===== config.mk =====
export PLATFORM = ihp-sg13g2
export DESIGN_NAME = ball_engine
export DESIGN_NICKNAME = d
export VERILOG_FILES = /design/src/rtl/pong_pkg.sv /design/src/rtl/ball_axis_stepper.sv /design/src/rtl/ball_engine.sv
export SDC_FILE = /design/constraint.sdc
export NUM_CORES = 1
export LEC_CHECK = 0
export BUFFER_PORTS_ARGS = -buffer_cell sg13g2_buf_2
export CAP_MARGIN = 40
export CELL_PAD_IN_SITES_DETAIL_PLACEMENT = 0
export CELL_PAD_IN_SITES_GLOBAL_PLACEMENT = 1
export CORE_MARGIN = 22
export CORE_UTILIZATION = 30
export DETAILED_ROUTE_END_ITERATION = 8
export PLACE_DENSITY = 0.61
export SLEW_MARGIN = 20
export SYNTH_ARGS = -nofsm -noshare
export SYNTH_HDL_FRONTEND = slang
export SYNTH_HIERARCHICAL = 1
export SYNTH_SLANG_ARGS = --single-unit
export TNS_END_PERCENT = 5

===== constraint.sdc =====
create_clock -name Ball_Clock -period 3 [get_ports Ball_Clock]
set_input_delay 0.3 -clock Ball_Clock [delete_from_list [all_inputs] [get_ports Ball_Clock]]
set_output_delay 0.3 -clock Ball_Clock [all_outputs]
set_load 0.01 [all_outputs]

===== src/rtl/pong_pkg.sv =====
// pong_pkg: shared types and constants for the ball engine.
//   state_t        FSM state encodings (IDLE=0, SERVE=1, PLAY=2, MISS=3, OVER=4)
//   DEF_H_ACTIVE   default visible width
//   DEF_V_ACTIVE   default visible height
//   DEF_BALL_SIZE  default ball edge length
//   SCORE_MAX      score saturation value
package pong_pkg;

    localparam int DEF_H_ACTIVE  = 640;
    localparam int DEF_V_ACTIVE  = 480;
    localparam int DEF_BALL_SIZE = 15;
    localparam int SCORE_MAX     = 255;

    typedef enum logic [2:0] {
        ST_IDLE  = 3'd0,
        ST_SERVE = 3'd1,
        ST_PLAY  = 3'd2,
        ST_MISS  = 3'd3,
        ST_OVER  = 3'd4
    } state_t;

endpackage


===== src/rtl/ball_axis_stepper.sv =====
// ball_axis_stepper: position and direction of one ball axis.
//   Ball_Clock  in   clock
//   Game_Reset  in   async active-high reset, loads LOAD_POS / LOAD_DIR
//   load        in   synchronous reload to LOAD_POS / LOAD_DIR
//   move        in   advance one step this cycle
//   step        in   pixels per move
//   hit         in   external bounce override (with move): pos=hit_pos, dir=decreasing
//   hit_pos     in   position applied on an override
//   pos         out  current position
//   dir         out  1 = increasing coordinate, 0 = decreasing
// Walls are 0 and MAX_POS; reaching either clamps and flips direction.
module ball_axis_stepper #(
    parameter logic [9:0] MAX_POS  = 10'd625,
    parameter logic [9:0] LOAD_POS = 10'd313,
    parameter logic       LOAD_DIR = 1'b1
) (
    input  logic       Ball_Clock,
    input  logic       Game_Reset,
    input  logic       load,
    input  logic       move,
    input  logic [2:0] step,
    input  logic       hit,
    input  logic [9:0] hit_pos,
    output logic [9:0] pos,
    output logic       dir
);

    logic [10:0] fwd;
    logic        at_max;
    logic        at_min;

    // 11-bit forward sum so a step past the wall never wraps
    assign fwd    = {1'b0, pos} + {8'd0, step};
    assign at_max = dir && (fwd >= {1'b0, MAX_POS});
    assign at_min = !dir && ({1'b0, pos} < {8'd0, step});

    always_ff @(posedge Ball_Clock or posedge Game_Reset) begin
        if (Game_Reset) begin
            pos <= LOAD_POS;
            dir <= LOAD_DIR;
        end else if (load) begin
            pos <= LOAD_POS;
            dir <= LOAD_DIR;
        end else if (move) begin
            if (hit) begin
                pos <= hit_pos;
                dir <= 1'b0;
            end else if (at_max) begin
                pos <= MAX_POS;
                dir <= 1'b0;
            end else if (at_min) begin
                pos <= 10'd0;
                dir <= 1'b1;
            end else if (dir) begin
                pos <= fwd[9:0];
            end else begin
                pos <= pos - {7'd0, step};
            end
        end
    end

endmodule


===== src/rtl/ball_engine.sv =====
// ball_engine: ball position, score, lives and serve/play/miss/over flow.
//   Ball_Clock       in   system clock
//   Game_Reset       in   async active-high reset
//   tick             in   one-cycle move strobe per frame
//   start            in   level; starts a game from IDLE or OVER
//   speed            in   pixels per tick (0 treated as 1)
//   paddle_location  in   paddle left x
//   ball_x, ball_y   out  ball top-left corner
//   score_counter    out  paddle hits, saturating at SCORE_MAX
//   lives_left       out  remaining lives
//   bounce           out  one-cycle pulse per paddle hit
//   game_over        out  high in OVER
//   state            out  FSM state
// Build option BALL_SPEEDUP_EN: adds 1 to the step every 4 paddle hits
// (step saturates at 7); the boost clears on every serve.
module ball_engine import pong_pkg::*; #(
    parameter int H_ACTIVE    = DEF_H_ACTIVE,
    parameter int V_ACTIVE    = DEF_V_ACTIVE,
    parameter int BALL_SIZE   = DEF_BALL_SIZE,
    parameter int PADDLE_W    = 80,
    parameter int PADDLE_Y    = 451,
    parameter int SERVE_X     = 313,
    parameter int SERVE_Y     = 80,
    parameter int LIVES       = 3,
    parameter int SERVE_DELAY = 60
) (
    input  logic       Ball_Clock,
    input  logic       Game_Reset,
    input  logic       tick,
    input  logic       start,
    input  logic [2:0] speed,
    input  logic [9:0] paddle_location,
    output logic [9:0] ball_x,
    output logic [9:0] ball_y,
    output logic [7:0] score_counter,
    output logic [2:0] lives_left,
    output logic       bounce,
    output logic       game_over,
    output logic [2:0] state
);

    localparam logic [10:0] PAD_TOP = 11'(PADDLE_Y - BALL_SIZE);
    localparam logic [10:0] FLOOR   = 11'(V_ACTIVE - BALL_SIZE);

    state_t      st;
    logic [15:0] delay_cnt;
    logic [2:0]  base_step;
    logic [2:0]  step;
    logic        dir_down;
    logic        play_move;
    logic        paddle_hit;
    logic        miss_now;
    logic        serve_load;
    logic        serve_done;
    logic [10:0] y_fwd;

    assign base_step  = (speed == 3'd0) ? 3'd1 : speed;
    assign play_move  = (st == ST_PLAY) && tick;
    assign y_fwd      = {1'b0, ball_y} + {8'd0, step};

    assign paddle_hit = play_move && dir_down &&
                        (y_fwd >= PAD_TOP) &&
                        ({1'b0, ball_y} < PAD_TOP) &&
                        (({1'b0, ball_x} + 11'(BALL_SIZE)) > {1'b0, paddle_location}) &&
                        ({1'b0, ball_x} < ({1'b0, paddle_location} + 11'(PADDLE_W)));

    assign miss_now   = play_move && dir_down && !paddle_hit && (y_fwd >= FLOOR);

    // a new serve begins from IDLE/OVER on start, or after a non-final miss
    assign serve_load = (((st == ST_IDLE) || (st == ST_OVER)) && start) ||
                        ((st == ST_MISS) && (lives_left != 3'd1));
    assign serve_done = (st == ST_SERVE) && tick &&
                        ((delay_cnt + 16'd1) >= 16'(SERVE_DELAY));

`ifdef BALL_SPEEDUP_EN
    logic [1:0] hit_cnt;
    logic [2:0] boost;
    logic [3:0] step_sum;

    assign step_sum = {1'b0, base_step} + {1'b0, boost};
    assign step     = step_sum[3] ? 3'd7 : step_sum[2:0];

    always_ff @(posedge Ball_Clock or posedge Game_Reset) begin
        if (Game_Reset) begin
            hit_cnt <= 2'd0;
            boost   <= 3'd0;
        end else if (serve_load) begin
            hit_cnt <= 2'd0;
            boost   <= 3'd0;
        end else if (paddle_hit) begin
            hit_cnt <= hit_cnt + 2'd1;
            if ((hit_cnt == 2'd3) && (boost != 3'd7))
                boost <= boost + 3'd1;
        end
    end
`else
    assign step = base_step;
`endif

    ball_axis_stepper #(
        .MAX_POS  (10'(H_ACTIVE - BALL_SIZE)),
        .LOAD_POS (10'(SERVE_X)),
        .LOAD_DIR (1'b1)
    ) u_x (
        .Ball_Clock (Ball_Clock),
        .Game_Reset (Game_Reset),
        .load       (serve_load || serve_done),
        .move       (play_move),
        .step       (step),
        .hit        (1'b0),
        .hit_pos    (10'd0),
        .pos        (ball_x),
        .dir        ()
    );

    // y ceiling is the floor line; a miss clamps there and the FSM takes over
    ball_axis_stepper #(
        .MAX_POS  (10'(V_ACTIVE - BALL_SIZE)),
        .LOAD_POS (10'(SERVE_Y)),
        .LOAD_DIR (1'b0)
    ) u_y (
        .Ball_Clock (Ball_Clock),
        .Game_Reset (Game_Reset),
        .load       (serve_load || serve_done),
        .move       (play_move),
        .step       (step),
        .hit        (paddle_hit),
        .hit_pos    (PAD_TOP[9:0]),
        .pos        (ball_y),
        .dir        (dir_down)
    );

    always_ff @(posedge Ball_Clock or posedge Game_Reset) begin
        if (Game_Reset) begin
            st            <= ST_IDLE;
            delay_cnt     <= 16'd0;
            score_counter <= 8'd0;
            lives_left    <= 3'(LIVES);
            bounce        <= 1'b0;
            game_over     <= 1'b0;
        end else begin
            bounce <= paddle_hit;
            case (st)
                ST_IDLE, ST_OVER: begin
                    if (start) begin
                        st            <= ST_SERVE;
                        delay_cnt     <= 16'd0;
                        score_counter <= 8'd0;
                        lives_left    <= 3'(LIVES);
                        game_over     <= 1'b0;
                    end
                end
                ST_SERVE: begin
                    if (serve_done) begin
                        st        <= ST_PLAY;
                        delay_cnt <= 16'd0;
                    end else if (tick) begin
                        delay_cnt <= delay_cnt + 16'd1;
                    end
                end
                ST_PLAY: begin
                    if (paddle_hit && (score_counter != 8'(SCORE_MAX)))
                        score_counter <= score_counter + 8'd1;
                    if (miss_now)
                        st <= ST_MISS;
                end
                ST_MISS: begin
                    lives_left <= lives_left - 3'd1;
                    if (lives_left == 3'd1) begin
                        st        <= ST_OVER;
                        game_over <= 1'b1;
                    end else begin
                        st        <= ST_SERVE;
                        delay_cnt <= 16'd0;
                    end
                end
                default: st <= ST_IDLE;
            endcase
        end
    end

    assign state = st;

endmodule


* After elaboration in Yosys (flattened, before gate mapping)
Cells that the tools add are included.
** Storage, ports and cells
- Bits in registers :: 54
- Input port bits :: 17
- Output and inout port bits :: 36
** Cells by class
- $add $sub $neg :: 9
- Magnitude comparators :: 9
- Eq/ne operators :: 14
- Multiplexer cells :: 39
- Reductions and logical operators :: 39
** Operators by type and width (count)
- $mux W10 :: 11
- $mux W16 :: 4
- $pmux W16 S3 :: 1
- $add A10 B3 Y11 :: 2
- $ge A11 B9 Y1 const B :: 2
- $lt A10 B3 Y1 :: 2
- $sub A10 B3 Y10 :: 2
- $mux W3 :: 6
- $logic_and A1 B1 Y1 :: 17
- $add A16 B1 Y16 const B :: 1
- $ge A16 B6 Y1 const B :: 1
- $mux W8 :: 2
- $pmux W8 S2 :: 1
- $pmux W3 S4 :: 1
- $add A10 B4 Y11 const B :: 1
- $add A10 B7 Y11 const B :: 1
- $ge A11 B10 Y1 const B :: 1
- $gt A11 B10 Y1 :: 1
- $lt A10 B11 Y1 :: 1
- $mux W1 :: 11
- $lt A10 B9 Y1 const B :: 1
- $reduce_and A3 Y1 :: 3
- $add A8 B1 Y8 const B :: 1
- $ne A2 B2 Y1 const B :: 4
- 19 further kinds :: 32

* Longest topological paths before layout
- Depth after elaboration :: 13
- Depth in mapped cells :: 15
- Depth with buffers taken out :: 14

* Hierarchy
The synthesis kept the hierarchy.
** Modules (own cells, without submodules)
- ball_engine :: times used 1, cells an instance 341, area an instance 4499.4 um^2, sequential area each 1567.6 um^2
- ball_axis_stepper at u_x :: times used 1, cells an instance 165, area an instance 2057.2 um^2, sequential area each 538.9 um^2
- ball_axis_stepper at u_y :: times used 1, cells an instance 167, area an instance 2051.8 um^2, sequential area each 538.9 um^2

* Least setup slack after synthesis
No wires, ideal clock.
- Path type :: register to register
- Start point :: reg u_x.pos[3]
- End point :: reg u_y.pos[2]
- Library setup time :: 0.134 ns
- Arrival :: 1.993 ns
- Setup slack :: 0.874 ns
- Cell stages (with the launch flop) :: 15
- Clock period less this slack :: 2.126 ns
- Cell sequence :: dfrbpq_1 > buf_1 > inv_1 > nor4_2 > nor3_1 > nor3_1 > and3_1 > o21ai_1 > and2_1 > nor4_1 > or2_2 > or2_2 > a21oi_2 > o21ai_1 > nand4_1
** On the way
- Longest elaborated chain between the ends :: 7
- Elaborated cells between the ends (all ways) :: 8
- Those cells by class :: add/sub: 1; order compare: 2; mux: 3; reduce/logical: 2
** Ends and longest elaborated chain
- from (decl) :: RTL line ball_axis_stepper.sv:24 : output logic [9:0] pos,
- from (signal assigned) :: RTL line ball_axis_stepper.sv:46 : pos <= hit_pos;
- from (signal assigned) :: RTL line ball_axis_stepper.sv:55 : pos <= fwd[9:0];
- from (signal assigned) :: RTL line ball_axis_stepper.sv:57 : pos <= pos - {7'd0, step};
- $add A10 B4 Y11 :: RTL line ball_engine.sv:64 : (({1'b0, ball_x} + 11'(BALL_SIZE)) > {1'b0, paddle_location}) &&
- $gt A11 B10 Y1 :: RTL line ball_engine.sv:64
- $logic_and A1 B1 Y1 :: RTL line ball_engine.sv:63 : ({1'b0, ball_y} < PAD_TOP) &&
- $logic_and A1 B1 Y1 * :: RTL line ball_engine.sv:64
- named net paddle_hit :: RTL line ball_engine.sv:51 : logic paddle_hit;
- $mux W10 * :: RTL line ball_axis_stepper.sv:45 : if (hit) begin
- $mux W10 * :: RTL line ball_axis_stepper.sv:44 : end else if (move) begin
- $mux W10 * :: RTL line ball_axis_stepper.sv:41 : end else if (load) begin
- to (signal assigned) :: RTL line ball_axis_stepper.sv:46
- to (signal assigned) :: RTL line ball_axis_stepper.sv:55
- to (signal assigned) :: RTL line ball_axis_stepper.sv:57
- to (decl) :: RTL line ball_axis_stepper.sv:24
The timed path passes the listed nets; every way through them passes the cells marked *. The select of a mux whose other input is x is not followed.
A chain may end at the register's enable or synchronous reset.

* Worst setup path after layout
- Start point :: reg u_x.pos[0]
- End point :: reg u_y.pos[5]
The elaborated chain is that of the path after synthesis.

==> metrics.md <==
| Metric | Value |
|---|---|
| Fin. max-slew vios | `0` |
| TritonCTS Buffers | `9` |
| Max cap viols | `0` |
| Pins over their fanout limit | `0` |
| Starting Density | `between 30% and 40%` |
| Final wirelength | `20850 µm` |
| Num ports | `53` |
| NumNets Final | `roughly 810` |
| NetSw | `805.9 µW` |
| Fin Setup TNS | `0 ns` |
| Comb pwr share | `between 30% and 40%` |
| Tapcell Cnt | `0` |
| Worst EP arrival | `2.46 ns` |
| Placer Congestion | `0.4993` |
| Seq. cell area | `approximately 0.0026 mm²` |
| Unrepaired setup endpoints after global routing | `false` |
| Diodes inserted | `0` |
| Crit path kind | `flip-flop to flip-flop` |
| Antenna violations before repair | `0` |
| Post-DRT Antenna Nets | `0` |
| Initial DRT Pass Iterations | `4` |
| Post_cts resized | `0` |
| Peak supply drop | `2646 µV` |
| Sequential-to-total area share from yosys stat | `between 30 and 40%` |
| Detail Placement HPWL | `between 15000 and 20000 µm` |
| Synth Instances | `about 670` |
| CTS tree | `done` |
| Yosys reg bits | `54` |
| CTS sink cnt | `54` |
| Worst Skew | `approximately 0.0071 ns` |
| Fin. Hold Viols | `0` |
| Leak | `1.183 µW` |
| Top-count cell post-synth | `o21ai_1` |
| Area share of the largest cell type after synthesis | `a little over 30%` |
| Netlist Area Pre-Place | `about 0.0086 mm²` |
| Syn Area/Cell | `between 10 and 15 µm²` |
| Crit path launch type | `flip-flop` |
| Port bufs | `52` |
| Slew @ Worst Pin | `just under 0.5 ns` |
| Die height | `213.4 µm` |
| Fillers | `about 1900` |
| Period utilization | `between 80% and 90%` |
| Full die area | `~0.046 mm²` |
| Setup Buffers After CTS | `0` |
| Final Util | `34.08%` |
| Clock buffer depth | `2` |
| CTS clk-pin slew, worst paths | `about 0.030 ns` |
| Total global-route track usage | `6.101%` |
| Pwr per Cell Area | `around 260 mW/mm²` |
| Power share of the clock group | `16.5%` |
| Warnings from Yosys | `5` |
| CP max FO | `6` |
| Layout cell share with drive strength beyond 1 | `10.38%` |
| DRC violations left | `0` |
| Setup-failing EPs final | `0` |
| Int Power | `1703 µW` |
| Num rows | `44` |
| Yosys top cell by area | `dfrbpq_1` |
| CP Data Required Time | `~3.1 ns` |
| First-pass GRT wire length | `~33000 µm` |
| Hold Path Class | `flip-flop to flip-flop` |
| FF-to-FF path depth | `12` |
| Post-synth cell types | `41` |
| Area growth syn-to-layout | `11.25%` |
| Sequential share of power | `between 40% and 50%` |
| Commonest cells in the synthesized netlist | `o21ai_1, nand2_1, nor2_1` |
| Die width | `between 200 and 250 µm` |
| Slew headroom | `80.49%` |
| Multi-input logic area | `approximately 0.0054 mm²` |
| Sw Share | `roughly 32%` |
| Worst-skew pair later-pin latency | `around 0.18 ns` |
| Core ar. | `0.02810 mm²` |
| Crit. End Element | `flip-flop` |
| Via Count | `just over 5000` |
| Root Buffer Master | `buf_8` |
| Outcome | `completed` |
| Ranking of synthesized cells by area | `dfrbpq_1, o21ai_1, a21oi_1, nand2_1, nor2_1` |
| Fmax achieved | `slightly above 400 MHz` |
| Main synth FF type | `dfrbpq_1` |
| WL/cell | `roughly 26 µm` |
| H-tree levels | `3` |
| Pin count of the biggest net entering global routing | `11` |
| Vias in the first global route | `between 5000 and 6000` |
| Hold Path Stages | `1` |
| 1st-iter DRT viols | `214` |
| GR Overflow Total | `0` |
| CTS Hold Bufs | `0` |
| Min Clock Period, post-route | `about 2.4 ns` |
| DR vias/cell | `roughly 6.4` |
==> through the flow <==
stage	setup slack, ns	area [µm²]	hold slack, ns	power (µW)	std cells
floorplan	0.8739	8784	0.2655	1855	697
global placement	0.6668	9355	0.2769	2090	779
detailed placement	0.6210	9355	0.2804	2103	779
CTS	0.5738	9578	0.2906	2525	790
global route	0.3422	9578	0.2998	2669	790
finish	0.5856	9578	0.2884	2511	790
==> cell families after synthesis <==
kind of cell	after synthesis	share of synthesized area, %
simple gates	329	34.55
compound gates	186	22.63
buf+inv	74	6.576
flops	54	30.73
xor+xnor	14	2.361
mux	14	2.993
other cells	2	0.1686
==> path summary, 6_finish.rpt <==
| check | slack, ns | start | end |
|---|---|---|---|
| worst max register to register | 0.59 | u_x/pos[0]$_DFFE_PP1P_ | u_y/pos[5]$_DFFE_PP0P_ |
| worst max-delay path | 0.59 | u_x/pos[0]$_DFFE_PP1P_ | u_y/pos[5]$_DFFE_PP0P_ |
| max in group asynchronous | 2.05 | Game_Reset | delay_cnt[8]$_DFFE_PP0P_ |
| worst min register to register | 0.29 | delay_cnt[7]$_DFFE_PP0P_ | delay_cnt[7]$_DFFE_PP0P_ |
| worst min-delay path | 0.29 | delay_cnt[7]$_DFFE_PP0P_ | delay_cnt[7]$_DFFE_PP0P_ |
| min in group asynchronous | 0.46 | Game_Reset | u_y/dir$_DFFE_PP0P_ |
==> per-layer routing <==
metal / vias to the layer above / routed length (µm) / track usage [%]
Metal5: - / 0 / 0
Metal4: 0 / 284 / 0
Metal3: 72 / 9615 / 10.11
Metal2: 2376 / 10950 / 14.80
Metal1: 2641 / - / -
==> power groups by stage <==
stage | Combinational, µW | Clock (µW) | Sequential (µW)
final | 879 | 414 | 1220
after global routing | 982 | 455 | 1230
after CTS | 879 | 427 | 1220
after detailed placement | 876 | 0 | 1230
after global placement | 864 | 0 | 1230
after floorplan | 630 | 0 | 1230
==> state kept, by name, indices dropped and copies added (netlist names) <==
| name | cells |
|---|---|
| state | 3 |
| u_x/dir | 1 |
| lives_left | 3 |
| u_y/pos | 10 |
| u_x/pos | 10 |
| bounce | 1 |
| game_over | 1 |
| score_counter | 8 |
| delay_cnt | 16 |
| u_y/dir | 1 |
==> cells in the final DEF, fill, tap and decap left out, types with 17 or more instances in the layout <==
cell,count
o21ai_1,71
nand2_1,56
nor2_1,55
dfrbpq_1,54
buf_2,53
buf_1,53
inv_1,52
a21oi_1,46
nand3_1,34
and2_1,30
nand2b_1,29
nor2b_1,28
a221oi_1,25
a22oi_1,24
tielo,21
nand4_1,17
==> final cells by class <==
type,instances,area share (%)
clock buffer,9,2.216
clock inverter,2,0.1137
inverter,50,2.841
multi-input combinational,543,56.20
sequential,54,27.62
tie,26,1.970
timing repair buffer,106,9.036
==> worst max-delay path: stages (launching register included) <==
cell,delay [ns]
dfrbpq_1,0.24
inv_1,0.14
nor4_2,0.31
nor3_1,0.11
nor3_1,0.19
and3_1,0.16
o21ai_1,0.11
and2_1,0.11
nor4_1,0.26
nand2b_1,0.25
nor2_1,0.23
a22oi_1,0.11
o21ai_1,0.06
No activity file was read; power rests on OpenSTA's default activity.
